### src/rtl/gin_pkg.sv
// Shared definitions for the conductance pipeline: Q32.32 widths, saturation
// limits and the accumulator FSM encoding.
package gin_pkg;
    localparam int INTEGER_WIDTH     = 32;
    localparam int DATA_WIDTH_FRAC   = 32;
    localparam int DATA_WIDTH        = INTEGER_WIDTH + DATA_WIDTH_FRAC;
    localparam int NEURON_ID_WIDTH   = 11;
    localparam int SPIKE_COUNT_WIDTH = 10;

    localparam logic signed [DATA_WIDTH-1:0] GIN_MAX = {1'b0, {(DATA_WIDTH-1){1'b1}}};
    localparam logic signed [DATA_WIDTH-1:0] GIN_MIN = {1'b1, {(DATA_WIDTH-1){1'b0}}};

    typedef enum logic [1:0] {
        IDLE   = 2'd0,
        ACCUM  = 2'd1,
        OUTPUT = 2'd2
    } gin_state_e;
endpackage

### src/rtl/gin_sat_add.sv
// Combinational signed saturating adder; the sum is formed one bit wider so
// overflow shows up as a disagreement between the top two bits.
module gin_sat_add #(
    parameter int DATA_WIDTH = 64
) (
    input  logic signed [DATA_WIDTH-1:0] a,
    input  logic signed [DATA_WIDTH-1:0] b,
    output logic signed [DATA_WIDTH-1:0] sum,
    output logic                         overflow
);
    logic [DATA_WIDTH:0] wide;

    always_comb begin
        wide     = {a[DATA_WIDTH-1], a} + {b[DATA_WIDTH-1], b};
        overflow = wide[DATA_WIDTH] ^ wide[DATA_WIDTH-1];
        if (!overflow) begin
            sum = wide[DATA_WIDTH-1:0];
        end else if (wide[DATA_WIDTH]) begin
            sum = {1'b1, {(DATA_WIDTH-1){1'b0}}};
        end else begin
            sum = {1'b0, {(DATA_WIDTH-1){1'b1}}};
        end
    end
endmodule

### src/rtl/gin_synaptic_accumulator.sv
// Per-neuron synaptic accumulator: latches the leaked conductance, adds a
// stream of weights with per-beat saturation, then offers the result downstream.
module gin_synaptic_accumulator
    import gin_pkg::*;
#(
    parameter int INTEGER_WIDTH     = gin_pkg::INTEGER_WIDTH,
    parameter int DATA_WIDTH_FRAC   = gin_pkg::DATA_WIDTH_FRAC,
    parameter int DATA_WIDTH        = INTEGER_WIDTH + DATA_WIDTH_FRAC,
    parameter int NEURON_ID_WIDTH   = gin_pkg::NEURON_ID_WIDTH,
    parameter int SPIKE_COUNT_WIDTH = gin_pkg::SPIKE_COUNT_WIDTH,
    parameter int CLAMP_NONNEG      = 1
) (
    input  logic                         Clock,
    input  logic                         Reset,
    input  logic                         StartValid,
    output logic                         StartReady,
    input  logic [NEURON_ID_WIDTH-1:0]   NeuronIDIn,
    input  logic signed [DATA_WIDTH-1:0] ginLeaked,
    input  logic [SPIKE_COUNT_WIDTH-1:0] SpikeCount,
    input  logic                         WeightValid,
    output logic                         WeightReady,
    input  logic signed [DATA_WIDTH-1:0] Weight,
    output logic                         OutValid,
    input  logic                         OutReady,
    output logic [NEURON_ID_WIDTH-1:0]   NeuronIDOut,
    output logic signed [DATA_WIDTH-1:0] ginOut,
    output logic                         Saturated,
    output logic                         Busy
);
    localparam bit DO_CLAMP = (CLAMP_NONNEG != 0);

    gin_state_e state, state_nxt;

    logic signed [DATA_WIDTH-1:0]  acc;
    logic signed [DATA_WIDTH-1:0]  acc_sum;
    logic [NEURON_ID_WIDTH-1:0]    id;
    logic [SPIKE_COUNT_WIDTH-1:0]  cnt;
    logic                          sat;
    logic                          add_ovf;
    logic                          live;
    logic                          start_hs;
    logic                          weight_hs;
    logic                          clamp_hit;

    gin_sat_add #(.DATA_WIDTH(DATA_WIDTH)) u_sat_add (
        .a        (acc),
        .b        (Weight),
        .sum      (acc_sum),
        .overflow (add_ovf)
    );

    // live holds StartReady low while reset is asserted and for the edge it releases on
    assign start_hs  = (state == IDLE) && live && StartValid;
    assign weight_hs = (state == ACCUM) && WeightValid;

    always_ff @(posedge Clock or posedge Reset) begin
        if (Reset) begin
            state <= IDLE;
        end else begin
            state <= state_nxt;
        end
    end

    always_comb begin
        state_nxt = state;
        case (state)
            IDLE: begin
                if (start_hs) begin
                    state_nxt = (SpikeCount == '0) ? OUTPUT : ACCUM;
                end
            end
            ACCUM: begin
                if (weight_hs && (cnt == SPIKE_COUNT_WIDTH'(1))) begin
                    state_nxt = OUTPUT;
                end
            end
            OUTPUT: begin
                if (OutReady) begin
                    state_nxt = IDLE;
                end
            end
            default: state_nxt = IDLE;
        endcase
    end

    always_ff @(posedge Clock or posedge Reset) begin
        if (Reset) begin
            acc  <= '0;
            id   <= '0;
            cnt  <= '0;
            sat  <= 1'b0;
            live <= 1'b0;
        end else begin
            live <= 1'b1;
            if (start_hs) begin
                acc <= ginLeaked;
                id  <= NeuronIDIn;
                cnt <= SpikeCount;
                sat <= 1'b0;
            end else if (weight_hs) begin
                acc <= acc_sum;
                cnt <= cnt - 1'b1;
                sat <= sat | add_ovf;
            end
        end
    end

    always_comb begin
        StartReady  = (state == IDLE) && live;
        WeightReady = (state == ACCUM);
        OutValid    = (state == OUTPUT);
        Busy        = (state != IDLE);
        clamp_hit   = DO_CLAMP && acc[DATA_WIDTH-1];
        ginOut      = '0;
        NeuronIDOut = '0;
        Saturated   = 1'b0;
        if (state == OUTPUT) begin
            ginOut      = clamp_hit ? '0 : acc;
            NeuronIDOut = id;
            Saturated   = sat | clamp_hit;
        end
    end
endmodule

### config.mk
export PLATFORM = ihp-sg13g2
export DESIGN_NAME = gin_synaptic_accumulator
export DESIGN_NICKNAME = d
export VERILOG_FILES = /design/src/rtl/gin_pkg.sv /design/src/rtl/gin_sat_add.sv /design/src/rtl/gin_synaptic_accumulator.sv
export SDC_FILE = /design/constraint.sdc
export NUM_CORES = 1
export LEC_CHECK = 0
export BUFFER_PORTS_ARGS = -buffer_cell sg13g2_buf_2
export CORE_ASPECT_RATIO = 1.4
export CORE_UTILIZATION = 58
export CTS_CLUSTER_DIAMETER = 60
export DETAILED_ROUTE_END_ITERATION = 8
export PLACE_DENSITY = 0.95
export SKIP_LAST_GASP = 1
export SLEW_MARGIN = 20
export SYNTH_ARGS = -nofsm -noshare
export SYNTH_HDL_FRONTEND = slang
export SYNTH_SLANG_ARGS = --single-unit
### constraint.sdc
create_clock -name Clock -period 3.55 [get_ports Clock]
set_clock_uncertainty 0.05 [all_clocks]
set_input_delay 0 -clock Clock [delete_from_list [all_inputs] [get_ports Clock]]
set_output_delay 0 -clock Clock [all_outputs]
set_load 0.01 [all_outputs]
==> summary.md, run 1 <==
| Metric | Value |
|---|---|
| Clock-pin transition on the worst setup and hold timing paths | `0.03 ns` |
| First-pass detailed-route iteration total | `5` |
| Global-route wire length before repair | `73400 µm` |
| Max-capacitance violation count | `0` |
| Setup violation total in the final timing report | `0` |
| RSZ-0062 raised after global routing | `false` |
| Share of the synthesized area in the top cell type | `0.253` |
| Worst slew margin | `0.873` |
| Std cell rows | `53` |
| Final weighted congestion in routability-driven placement | `0.590` |
| CP Launch Type | `flop` |
| Antenna violations before repair | `0` |
| Required arrival time at the worst endpoint | `3.68 ns` |
| Initial Utilization | `0.592` |
| Clock tree from TritonCTS | `done` |
| Number of input and output port buffers inserted | `232` |
| H-tree level count | `4` |
| Average size of a mapped cell | `12.2 µm²` |
| Well-Tap Cells | `0` |
| Longest Clk Path Bufs | `2` |
| DP Wirelength | `35100 µm` |
| Cell taking the most area after synthesis | `sg13g2_dfrbpq_1` |
| Die H | `239 µm` |
| Synthesis Warnings | `1` |
| Part of the Yosys area used for sequential elements | `0.253` |
| Number of register bits inferred by synthesis | `89` |
| Total clock buffers created by CTS | `17` |
| Timing-limited maximum frequency | `approximately 310 MHz` |
| Most frequent cells after synthesis | `155 x sg13g2_o21ai_1, 139 x sg13g2_nor2_1, 131 x sg13g2_a21oi_1` |
| Total Negative Setup Slacks | `0 ns` |
| CP arrival | `3.39 ns` |
| Number of DRC markers in iteration 0 | `1290` |
| Die ar. | `around 43000 µm²` |
| Root buf cell | `sg13g2_buf_8` |
| Yosys cell types | `37` |
| Antenna cells | `0` |
| Pin count of the biggest net entering global routing | `17` |
| Number of slew-limit violations in the final report | `0` |
| Largest cells by area after synthesis | `sg13g2_dfrbpq_1 25%, sg13g2_o21ai_1 8.2%, sg13g2_a21oi_1 6.9%` |
| Total power draw | `roughly 6.9 mW` |
| Detail Route Antenna Nets | `0` |
| Area delta synth->final | `21.1%` |
| Synthesized area | `17200 µm²` |
| Max-fanout violation count | `1` |
| Final hold violation count | `0` |
| Net count reported at finish | `around 1900` |
| Static leakage | `676 nW` |
| Max IR drop VDD | `9.73 mV` |
| Vias in the first global route | `approximately 11000` |
| Violations in the final reports | `fanout limit` |
| All-layer global routing usage | `0.145` |
| Worst R2R Start | `acc[1]` |
| Kind of end point of the critical path | `flop` |
| Power per unit of standard cell area | `330 nW/µm²` |
| Syn_nets | `between 1500 and 2000` |
| Cell area after placement | `18500 µm²` |
| Wire length on Metal2 | `23600 µm` |
| Most common cell in the netlist | `sg13g2_o21ai_1` |
| Transition time at the pin with the least slew margin | `0.320 ns` |
| Routed Metal4 length | `around 5600 µm` |
| Worst-skew pair later-pin latency | `0.30 ns` |
| Critical path type | `flop to flop` |
| Launching instance or port of the critical path | `acc[1]` |
| Detailed-route DRC error count | `0` |
| Number of clock sinks seen by CTS | `89` |
| Part of the cycle the worst path needs | `0.918` |
| Overflow left after global routing | `0` |
| Status | `finished, violations left` |
| Tightest Hold Check Type | `input pin to flop` |
| DR WL Metal3 | `18900 µm` |
| Hold path startpoint | `Weight[58]` |
| Instance count of the mapped netlist | `1409` |
| Final wirelength | `48200 µm` |
| Worst-path fanout max | `8` |
| Via count | `11600` |
| Vias per std cell | `approximately 6.8` |
| Post-Layout Inst Area | `around 21000 µm²` |
| Leading register cell type out of synthesis | `sg13g2_dfrbpq_1` |
| Setup Slack @ Placement | `0.452 ns` |
| Worst Setup Slack, final | `between 0.2 and 0.3 ns` |
| Die X-Extent | `181 µm` |
| Fraction of final layout cells sized beyond drive strength 1 | `0.153` |
| Number of I/O pins | `between 200 and 250` |
| Core region area | `29000 µm²` |
| Minimum clock period | `3.26 ns` |
| WL per Instance | `28.1 µm` |
[stage by stage]
stage | utilization | hold WS [ns] | cells
CTS | 0.717 | 0.0136 | 1710
detailed placement | 0.638 | 0.116 | 1594
floorplan | - | 0.0456 | 1409
global placement | 0.638 | 0.110 | 1594
global route | 0.717 | 0.00868 | 1711
finish | 0.717 | 0.0362 | 1711
[per-layer routing]
layer / share of wire / track usage / vias up
Metal5: 0.00075 / 0 / -
Metal4: 0.12 / 0.0155 / 6
Metal3: 0.39 / 0.195 / 892
Metal2: 0.49 / 0.396 / 5323
Metal1: - / - / 5416
[final timing paths]
kind | endpoint | slack [ns] | depth (start not counted)
worst max-delay path | acc[62] | 0.29 | 17
worst min-delay path | acc[58] | 0.04 | 4
worst max register to register | acc[62] | 0.29 | 17
max in group asynchronous | acc[41] | 2.24 | 6
worst min register to register | id[5] | 0.27 | 1
min in group asynchronous | cnt[9] | 0.35 | 3
[placed cells by master (no fill, tap or decap), types with 28 or more instances in the layout]
master                synthesis  layout
sg13g2_a22oi_1               51      51
sg13g2_buf_2                 13     236
sg13g2_inv_1                 43      50
sg13g2_nand2_1              121     121
sg13g2_nand3_1               28      28
sg13g2_xnor2_1               65      65
sg13g2_dfrbpq_1              89      89
sg13g2_and2_1               101     101
sg13g2_dlygate4sd3_1          0      92
sg13g2_nor3_1                51      51
sg13g2_o21ai_1              155     155
sg13g2_a21oi_1              131     131
sg13g2_nor2_1               139     139
sg13g2_xor2_1                44      44
sg13g2_a21o_1                53      53
sg13g2_buf_1                113     108
sg13g2_nand2b_1              33      33
[cell type report]
class / count / area [µm²]
clock buffers: 17 / 749
clock inverters: 7 / 38.1
fillers: 1349 / 8210
inverters: 43 / 234
multi-input cells: 1117 / 11000
flip-flops and latches: 89 / 4360
tie cells: 2 / 14.5
repair buffers: 436 / 4430
[where the power goes]
| group | switching [mW] | total, mW | internal [mW] |
|---|---|---|---|
| Clock | 0.343 | 1.02 | 0.680 |
| Combinational | 1.90 | 3.40 | 1.50 |
| Sequential | 0.427 | 2.46 | 2.04 |
[sequential cells by signal, summed over array words and instances, names as in the netlist]
register,flops
acc,64
cnt,10
id,11
live,1
sat,1
state,2
[worst max-delay path, cell delays in order, from the launching register on]
cell                  delay [ns]
sg13g2_dfrbpq_1             0.22
sg13g2_a22oi_1              0.11
sg13g2_nor2_1               0.18
sg13g2_and3_1               0.19
sg13g2_nor3_1               0.05
sg13g2_nand3b_1             0.15
sg13g2_a21oi_1              0.21
sg13g2_a221oi_1             0.21
sg13g2_o21ai_1              0.21
sg13g2_nand3_1              0.10
sg13g2_and3_1               0.14
sg13g2_or3_1                0.17
sg13g2_a21oi_1              0.11
sg13g2_buf_1                0.21
sg13g2_buf_1                0.26
sg13g2_o21ai_1              0.11
sg13g2_o21ai_1              0.06
sg13g2_dlygate4sd3_1        0.39
[kinds of logic (layout without fill, tap and decap cells)]
logic type / count (synthesis) / in the layout / synth area share
multiplexers: 21 / 21 / 0.0221
XOR/XNOR: 109 / 109 / 0.0920
other: 2 / 2 / 0.000844
flip-flops: 89 / 89 / 0.253
AO/OA/AOI/OAI: 408 / 408 / 0.237
AND/OR/NAND/NOR: 579 / 579 / 0.288
buffers and inverters: 201 / 503 / 0.106
[timing repair]
action	in CTS	in global routing
hold buffers	92	0
hold endpoints to repair	88	0
resized for setup	0	1
setup buffers	0	1
setup endpoints to repair	0	2
Power figures use the tool's default switching activity.
==> inputs of run 2 (changes only) <==
CORE_MARGIN = 24   (was unset)
clock period = 3.6 ns   (was 3.55 ns; I/O delays follow)
==> summary.md, run 2 (synthesized netlist as in run 1, its figures left out) <==
| Metric | Value |
|---|---|
| Worst-path fanout max | `8` |
| Routed Metal4 length | `7060 µm` |
| Total clock buffers created by CTS | `17` |
| Transition time at the pin with the least slew margin | `0.364 ns` |
| Required arrival time at the worst endpoint | `3.73 ns` |
| Most common library cell in the layout ignoring fill and taps | `sg13g2_buf_2` |
| Tightest Hold Check Type | `input pin to flop` |
| Worst slew margin | `0.855` |
| Final core utilization | `0.716` |
| Well-Tap Cells | `0` |
| Fraction of final layout cells sized beyond drive strength 1 | `0.153` |
| Kind of end point of the critical path | `flop` |
| H-tree level count | `4` |
| Root buf cell | `sg13g2_buf_8` |
| CP arrival | `3.45 ns` |
| Minimum clock period | `3.32 ns` |
| Switching part of the total | `0.395` |
| Vias in the first global route | `10800` |
| Max IR drop VDD | `4.98 mV` |
| Area of the multi-input gates | `roughly 11000 µm²` |
| Final hold violation count | `0` |
| Detail Route Antenna Nets | `0` |
| Part of the cycle the worst path needs | `0.922` |
| Antenna violations before repair | `0` |
| Internal | `~4.2 mW` |
| Sequential group share of total power | `0.354` |
| Pin count of the biggest net entering global routing | `17` |
| Leading cell types in the layout, fill and taps excluded | `236 x sg13g2_buf_2, 155 x sg13g2_o21ai_1, 139 x sg13g2_nor2_1, 131 x sg13g2_a21oi_1, 121 x sg13g2_nand2_1` |
| FILL cells | `1329` |
| First-pass detailed-route iteration total | `5` |
| Slowest Stage Delay on Critical Path | `0.38 ns` |
| Combinational fraction of design power | `0.497` |
| Worst-skew pair later-pin latency | `0.30 ns` |
| Ordered list of cells on the worst path | `a22oi_1 > nor2_1 > and3_1 > nor3_1 > nand3b_1 > a21oi_1 > a221oi_1 > o21ai_1 > nand3_1 > and3_1 > or3_1 > a21oi_1 > buf_1 > a21o_1 > a22oi_1 > a21oi_1 > dlygate4sd3_1` |
| Sw Pwr | `2.71 mW` |
| Static leakage | `~690 nW` |
| Clock-pin transition on the worst setup and hold timing paths | `around 0.03 ns` |
| Number of input and output port buffers inserted | `232` |
| Crit-path most repeated cell | `sg13g2_a21oi_1` |
| Critical path type | `flop to flop` |
| Detailed-route DRC error count | `0` |
| Net count reported at finish | `1862` |
| Via count | `12000` |
| Register bank with the most flops | `acc` |
| Clock network power share | `0.149` |
| WL per Instance | `approximately 30 µm` |
| Initial Utilization | `0.591` |
| Power per unit of standard cell area | `329 nW/µm²` |
| Max-fanout violation count | `1` |
| Longest Clk Path Bufs | `2` |
| Number of slew-limit violations in the final report | `0` |
| Cell area after placement | `between 15000 and 20000 µm²` |
| Overflow left after global routing | `0` |
| Number of I/O pins | `234` |
| Area delta synth->final | `21.2%` |
| Antenna cells | `0` |
| Number of clock sinks seen by CTS | `89` |
| Die X-Extent | `194 µm` |
| Die ar. | `approximately 49000 µm²` |
| Setup violation total in the final timing report | `0` |
| Max-capacitance violation count | `0` |
| Final weighted congestion in routability-driven placement | `0.581` |
| Clock tree from TritonCTS | `done` |
| Violations in the final reports | `fanout limit` |
| All-layer global routing usage | `0.138` |
| Number of DRC markers in iteration 0 | `1183` |
| Flip-flop count of the largest register after layout | `64` |
| RSZ-0062 raised after global routing | `false` |
| Core region area | `approximately 29000 µm²` |
| Total power draw | `a little under 7 mW` |
| Wire length on Metal2 | `24300 µm` |
| Total Negative Setup Slacks | `0 ns` |
| Timing-limited maximum frequency | `~300 MHz` |
| Final wirelength | `51700 µm` |
| Global-route wire length before repair | `about 77000 µm` |
| Largest regs | `acc (64), id (11), cnt (10)` |
| DR WL Metal3 | `slightly above 20000 µm` |
| Post-Layout Inst Area | `20900 µm²` |
| Vias per std cell | `6.99` |
| Status | `finished, violations left` |
| CP Launch Type | `flop` |
| Combined flip-flop and latch cell area | `4360 µm²` |
| Std cell rows | `53` |
| Die H | `~250 µm` |
| Cell with the largest stage delay on the worst path | `sg13g2_dlygate4sd3_1` |
| DP Wirelength | `37200 µm` |
## run 2: cell types whose count changed in the layout (fill, tap and decap cells not counted)
cell	delta
sg13g2_buf_1	+1
sg13g2_buf_4	+1
## run 2: power by group through the flow
stage	sequential (mW)	clock, mW	combinational, mW
after floorplan	2.12	0	2.81
after global placement	2.39	0	2.99
after detailed placement	2.41	0	3.12
after CTS	2.40	1.03	3.27
after global routing	2.48	1.07	3.71
final	2.43	1.03	3.41
## run 2: area by class of cell
type,instances,area share
clock inverters,7,0.00183
repair buffers,438,0.213
multi-input cells,1117,0.528
clock buffers,17,0.0359
flip-flops and latches,89,0.209
inverters,43,0.0112
tie cells,2,0.000696
## run 2: repair_timing
| action | 4_1_cts | 5_1_grt |
|---|---|---|
| hold buffers | 92 | 0 |
| setup endpoints to repair | 0 | 2 |
| setup buffers | 0 | 1 |
| hold endpoints to repair | 87 | 0 |
| resized for setup | 0 | 1 |
## run 2: worst max-delay path: cells and delay by family (launching register included)
| kind | cells | cell delay [ns] |
|---|---|---|
| compound gates | 8 | 1.28 |
| simple gates | 7 | 0.99 |
| buf+inv | 2 | 0.66 |
| flops | 1 | 0.22 |
## run 2: through the flow
stage / worst slack, ns / hold slack, ns / std cells
after floorplan: 0.948 / 0.0456 / 1409
after global placement: 0.630 / 0.111 / 1596
after detailed placement: 0.487 / 0.117 / 1596
after CTS: 0.208 / 0.00613 / 1712
after global routing: 0.0443 / 0.00279 / 1713
final: 0.280 / 0.0252 / 1713
## run 2: final timing paths
path	slack, ns	startpoint	cells past startpoint	to
worst max-delay path	0.28	acc[1]	17	acc[5]
worst min-delay path	0.03	Weight[58]	4	acc[58]
worst max register to register	0.28	acc[1]	17	acc[5]
worst min register to register	0.27	id[3]	1	id[3]
max in group asynchronous	2.61	Reset	5	acc[33]
min in group asynchronous	0.06	Reset	2	cnt[5]
## run 2: per-layer routing
metal   GRT usage  part of all wire  vias up
Metal3      0.189              0.39     1047
Metal1          -                 -     5414
Metal2      0.362              0.47     5504
Metal5          0            0.0015        -
Metal4     0.0244              0.14       12
==> inputs of run 3 (changes only) <==
BUFFER_PORTS_ARGS = -buffer_cell sg13g2_buf_4   (was -buffer_cell sg13g2_buf_2)
HOLD_SLACK_MARGIN = 0.08   (was unset)
==> summary.md, run 3 (synthesized netlist as in run 1, its figures left out) <==
| Metric | Value |
|---|---|
| Status | `finished, violations left` |
| Violations in the final reports | `fanout limit` |
| Timing-limited maximum frequency | `just under 300 MHz` |
| Kind of end point of the critical path | `flop` |
| Power per unit of standard cell area | `320 nW/µm²` |
| Switching part of the total | `0.389` |
| Number of DRC markers in iteration 0 | `1249` |
| Max-capacitance violation count | `0` |
| Max IR drop VDD | `7.89 mV` |
| Hold path startpoint | `Weight[33]` |
| All-layer global routing usage | `0.146` |
| Setup Slack @ Placement | `0.461 ns` |
| Number of I/O pins | `between 200 and 250` |
| Worst slew margin | `0.835` |
| WL per Instance | `roughly 30 µm` |
| Largest regs | `acc (64), id (11), cnt (10)` |
| H-tree level count | `4` |
| Worst R2R Start | `acc[18]` |
| Core region area | `29100 µm²` |
| Worst-path fanout max | `7` |
| Die X-Extent | `194 µm` |
| Global-route wire length before repair | `80600 µm` |
| Max-fanout violation count | `1` |
| Worst-case register-to-register setup slack | `0.15 ns` |
| Well-Tap Cells | `0` |
| Clock tree from TritonCTS | `done` |
| Part of the cycle the worst path needs | `0.959` |
| Internal | `about 4.4 mW` |
| Transition time at the pin with the least slew margin | `~0.41 ns` |
| Sequential group share of total power | `0.337` |
| Minimum clock period | `around 3.5 ns` |
| Worst Setup Slack, final | `about 0.15 ns` |
| Die H | `252 µm` |
| Sw Pwr | `between 2 and 3 mW` |
| Combinational fraction of design power | `0.520` |
| Area of the multi-input gates | `11000 µm²` |
| Final weighted congestion in routability-driven placement | `0.589` |
| Required arrival time at the worst endpoint | `3.73 ns` |
| Detailed-route DRC error count | `0` |
| Longest Clk Path Bufs | `2` |
| Vias per std cell | `6.89` |
| Register bank with the most flops | `acc` |
| RSZ-0062 raised after global routing | `true` |
| Number of cell instances on the worst register-to-register path | `20` |
| Vias in the first global route | `11000` |
| Detail Route Antenna Nets | `0` |
| First-pass detailed-route iteration total | `5` |
| Combined flip-flop and latch cell area | `4360 µm²` |
| Number of clock sinks seen by CTS | `89` |
| Initial Utilization | `0.591` |
| DP Wirelength | `37600 µm` |
| Cell area after placement | `around 20000 µm²` |
| Tightest Hold Check Type | `input pin to flop` |
| Leading cell types in the layout, fill and taps excluded | `232 x sg13g2_buf_4, 155 x sg13g2_o21ai_1, 138 x sg13g2_nor2_1, 130 x sg13g2_a21oi_1, 121 x sg13g2_nand2_1` |
| DR WL Metal3 | `20200 µm` |
| Overflow left after global routing | `0` |
| Post-Layout Inst Area | `22600 µm²` |
| Clock network power share | `0.143` |
| Number of slew-limit violations in the final report | `0` |
| Total clock buffers created by CTS | `17` |
| Hold endpoint | `acc[33]` |
| Root buf cell | `sg13g2_buf_8` |
| Die ar. | `48700 µm²` |
| Antenna cells | `0` |
| Worst reg2reg endpoint | `acc[58]` |
| Final wirelength | `54000 µm` |
| CP Launch Type | `flop` |
| Antenna violations before repair | `0` |
| Hold Path Stages | `5` |
| Routed Metal4 length | `approximately 8000 µm` |
| Final hold violation count | `0` |
| Number of input and output port buffers inserted | `232` |
| Total Negative Setup Slacks | `0 ns` |
| CP arrival | `3.59 ns` |
| Area delta synth->final | `31.2%` |
| Most common library cell in the layout ignoring fill and taps | `sg13g2_buf_4` |
| Wire length on Metal2 | `25800 µm` |
| Net count reported at finish | `1896` |
| Static leakage | `approximately 630 nW` |
| Critical path type | `flop to flop` |
| Std cell rows | `53` |
| Via count | `around 12000` |
| Clock-pin transition on the worst setup and hold timing paths | `0.03 ns` |
| Pin count of the biggest net entering global routing | `17` |
| Fraction of final layout cells sized beyond drive strength 1 | `0.152` |
| Worst-skew pair later-pin latency | `0.30 ns` |
| Flip-flop count of the largest register after layout | `64` |
| FILL cells | `approximately 1200` |
| Setup violation total in the final timing report | `0` |
[run 3: cell count changes in the layout (fill, tap and decap cells not counted)]
cell and delta:
sg13g2_buf_2 -228, sg13g2_a21oi_1 -1, sg13g2_dlygate4sd3_1 +23, sg13g2_or2_1 +1, sg13g2_buf_1 +8, sg13g2_a21oi_2 +1
sg13g2_buf_4 +231, sg13g2_or2_2 -1, sg13g2_nor2_2 +1, sg13g2_nor2_1 -1
[run 3: what timing repair did]
item | 4_1_cts | 5_1_grt
endpoints found under the setup margin | 0 | 16
hold endpoints to repair | 92 | 0
resized for setup | 0 | 4
hold buffers | 115 | 0
setup buffers | 0 | 9
[run 3: metal layers]
layer / up-vias / GRT usage / share of wire
Metal1: 5495 / - / -
Metal2: 5471 / 0.393 / 0.48
Metal3: 1064 / 0.186 / 0.37
Metal4: 8 / 0.0328 / 0.15
Metal5: - / 0 / 0.00076
[run 3: final cells by class]
| cell class | count | share of cell area |
|---|---|---|
| Multi-Input combinational cell | 1117 | 0.488 |
| Timing Repair Buffer | 472 | 0.273 |
| Inverter | 43 | 0.0104 |
| Clock buffer | 17 | 0.0332 |
| Sequential cell | 89 | 0.193 |
| Clock inverter | 7 | 0.00169 |
| Tie cell | 2 | 0.000643 |
[run 3: worst max path at each step]
stage                   end     from  slack [ns]
floorplan           acc[54]  acc[18]        0.95
global placement    acc[24]  acc[17]        0.59
detailed placement  acc[54]  acc[18]        0.46
CTS                 acc[58]  acc[18]        0.05
global route        acc[41]  acc[24]       -0.03
finish              acc[58]  acc[18]        0.15
[run 3: critical path, stage by stage (launching register included)]
cell and delay, ns:
sg13g2_dfrbpq_1 0.20, sg13g2_buf_2 0.13, sg13g2_xnor2_1 0.12, sg13g2_nor4_2 0.19, sg13g2_nand3_1 0.16, sg13g2_o21ai_1 0.14
sg13g2_nand3_1 0.14, sg13g2_o21ai_1 0.22, sg13g2_a221oi_1 0.18, sg13g2_a21o_1 0.16, sg13g2_a221oi_1 0.16, sg13g2_buf_2 0.13
sg13g2_a21oi_1 0.07, sg13g2_o21ai_1 0.19, sg13g2_a21oi_1 0.11, sg13g2_o21ai_1 0.13, sg13g2_a22oi_1 0.12, sg13g2_xnor2_1 0.14
sg13g2_nor3_1 0.13, sg13g2_nor4_2 0.07, sg13g2_dlygate4sd3_1 0.40
[run 3: power groups by stage]
stage	Sequential (mW)	Clock, mW	Combinational (mW)
3_3_place_gp	2.39	0	3.10
3_5_place_dp	2.41	0	3.22
4_1_cts	2.41	1.02	3.54
2_1_floorplan	2.12	0	2.81
5_1_grt	2.48	1.07	4.07
6_report	2.44	1.03	3.76
[run 3: metrics by stage]
step / std cells / hold slack [ns] / power, mW / utilization
global route: 1747 / 0.0817 / 7.63 / 0.775
detailed placement: 1599 / 0.113 / 5.63 / 0.681
global placement: 1599 / 0.111 / 5.48 / 0.681
floorplan: 1409 / 0.0456 / 4.93 / -
CTS: 1738 / 0.0842 / 6.97 / 0.772
finish: 1747 / 0.0933 / 7.23 / 0.775
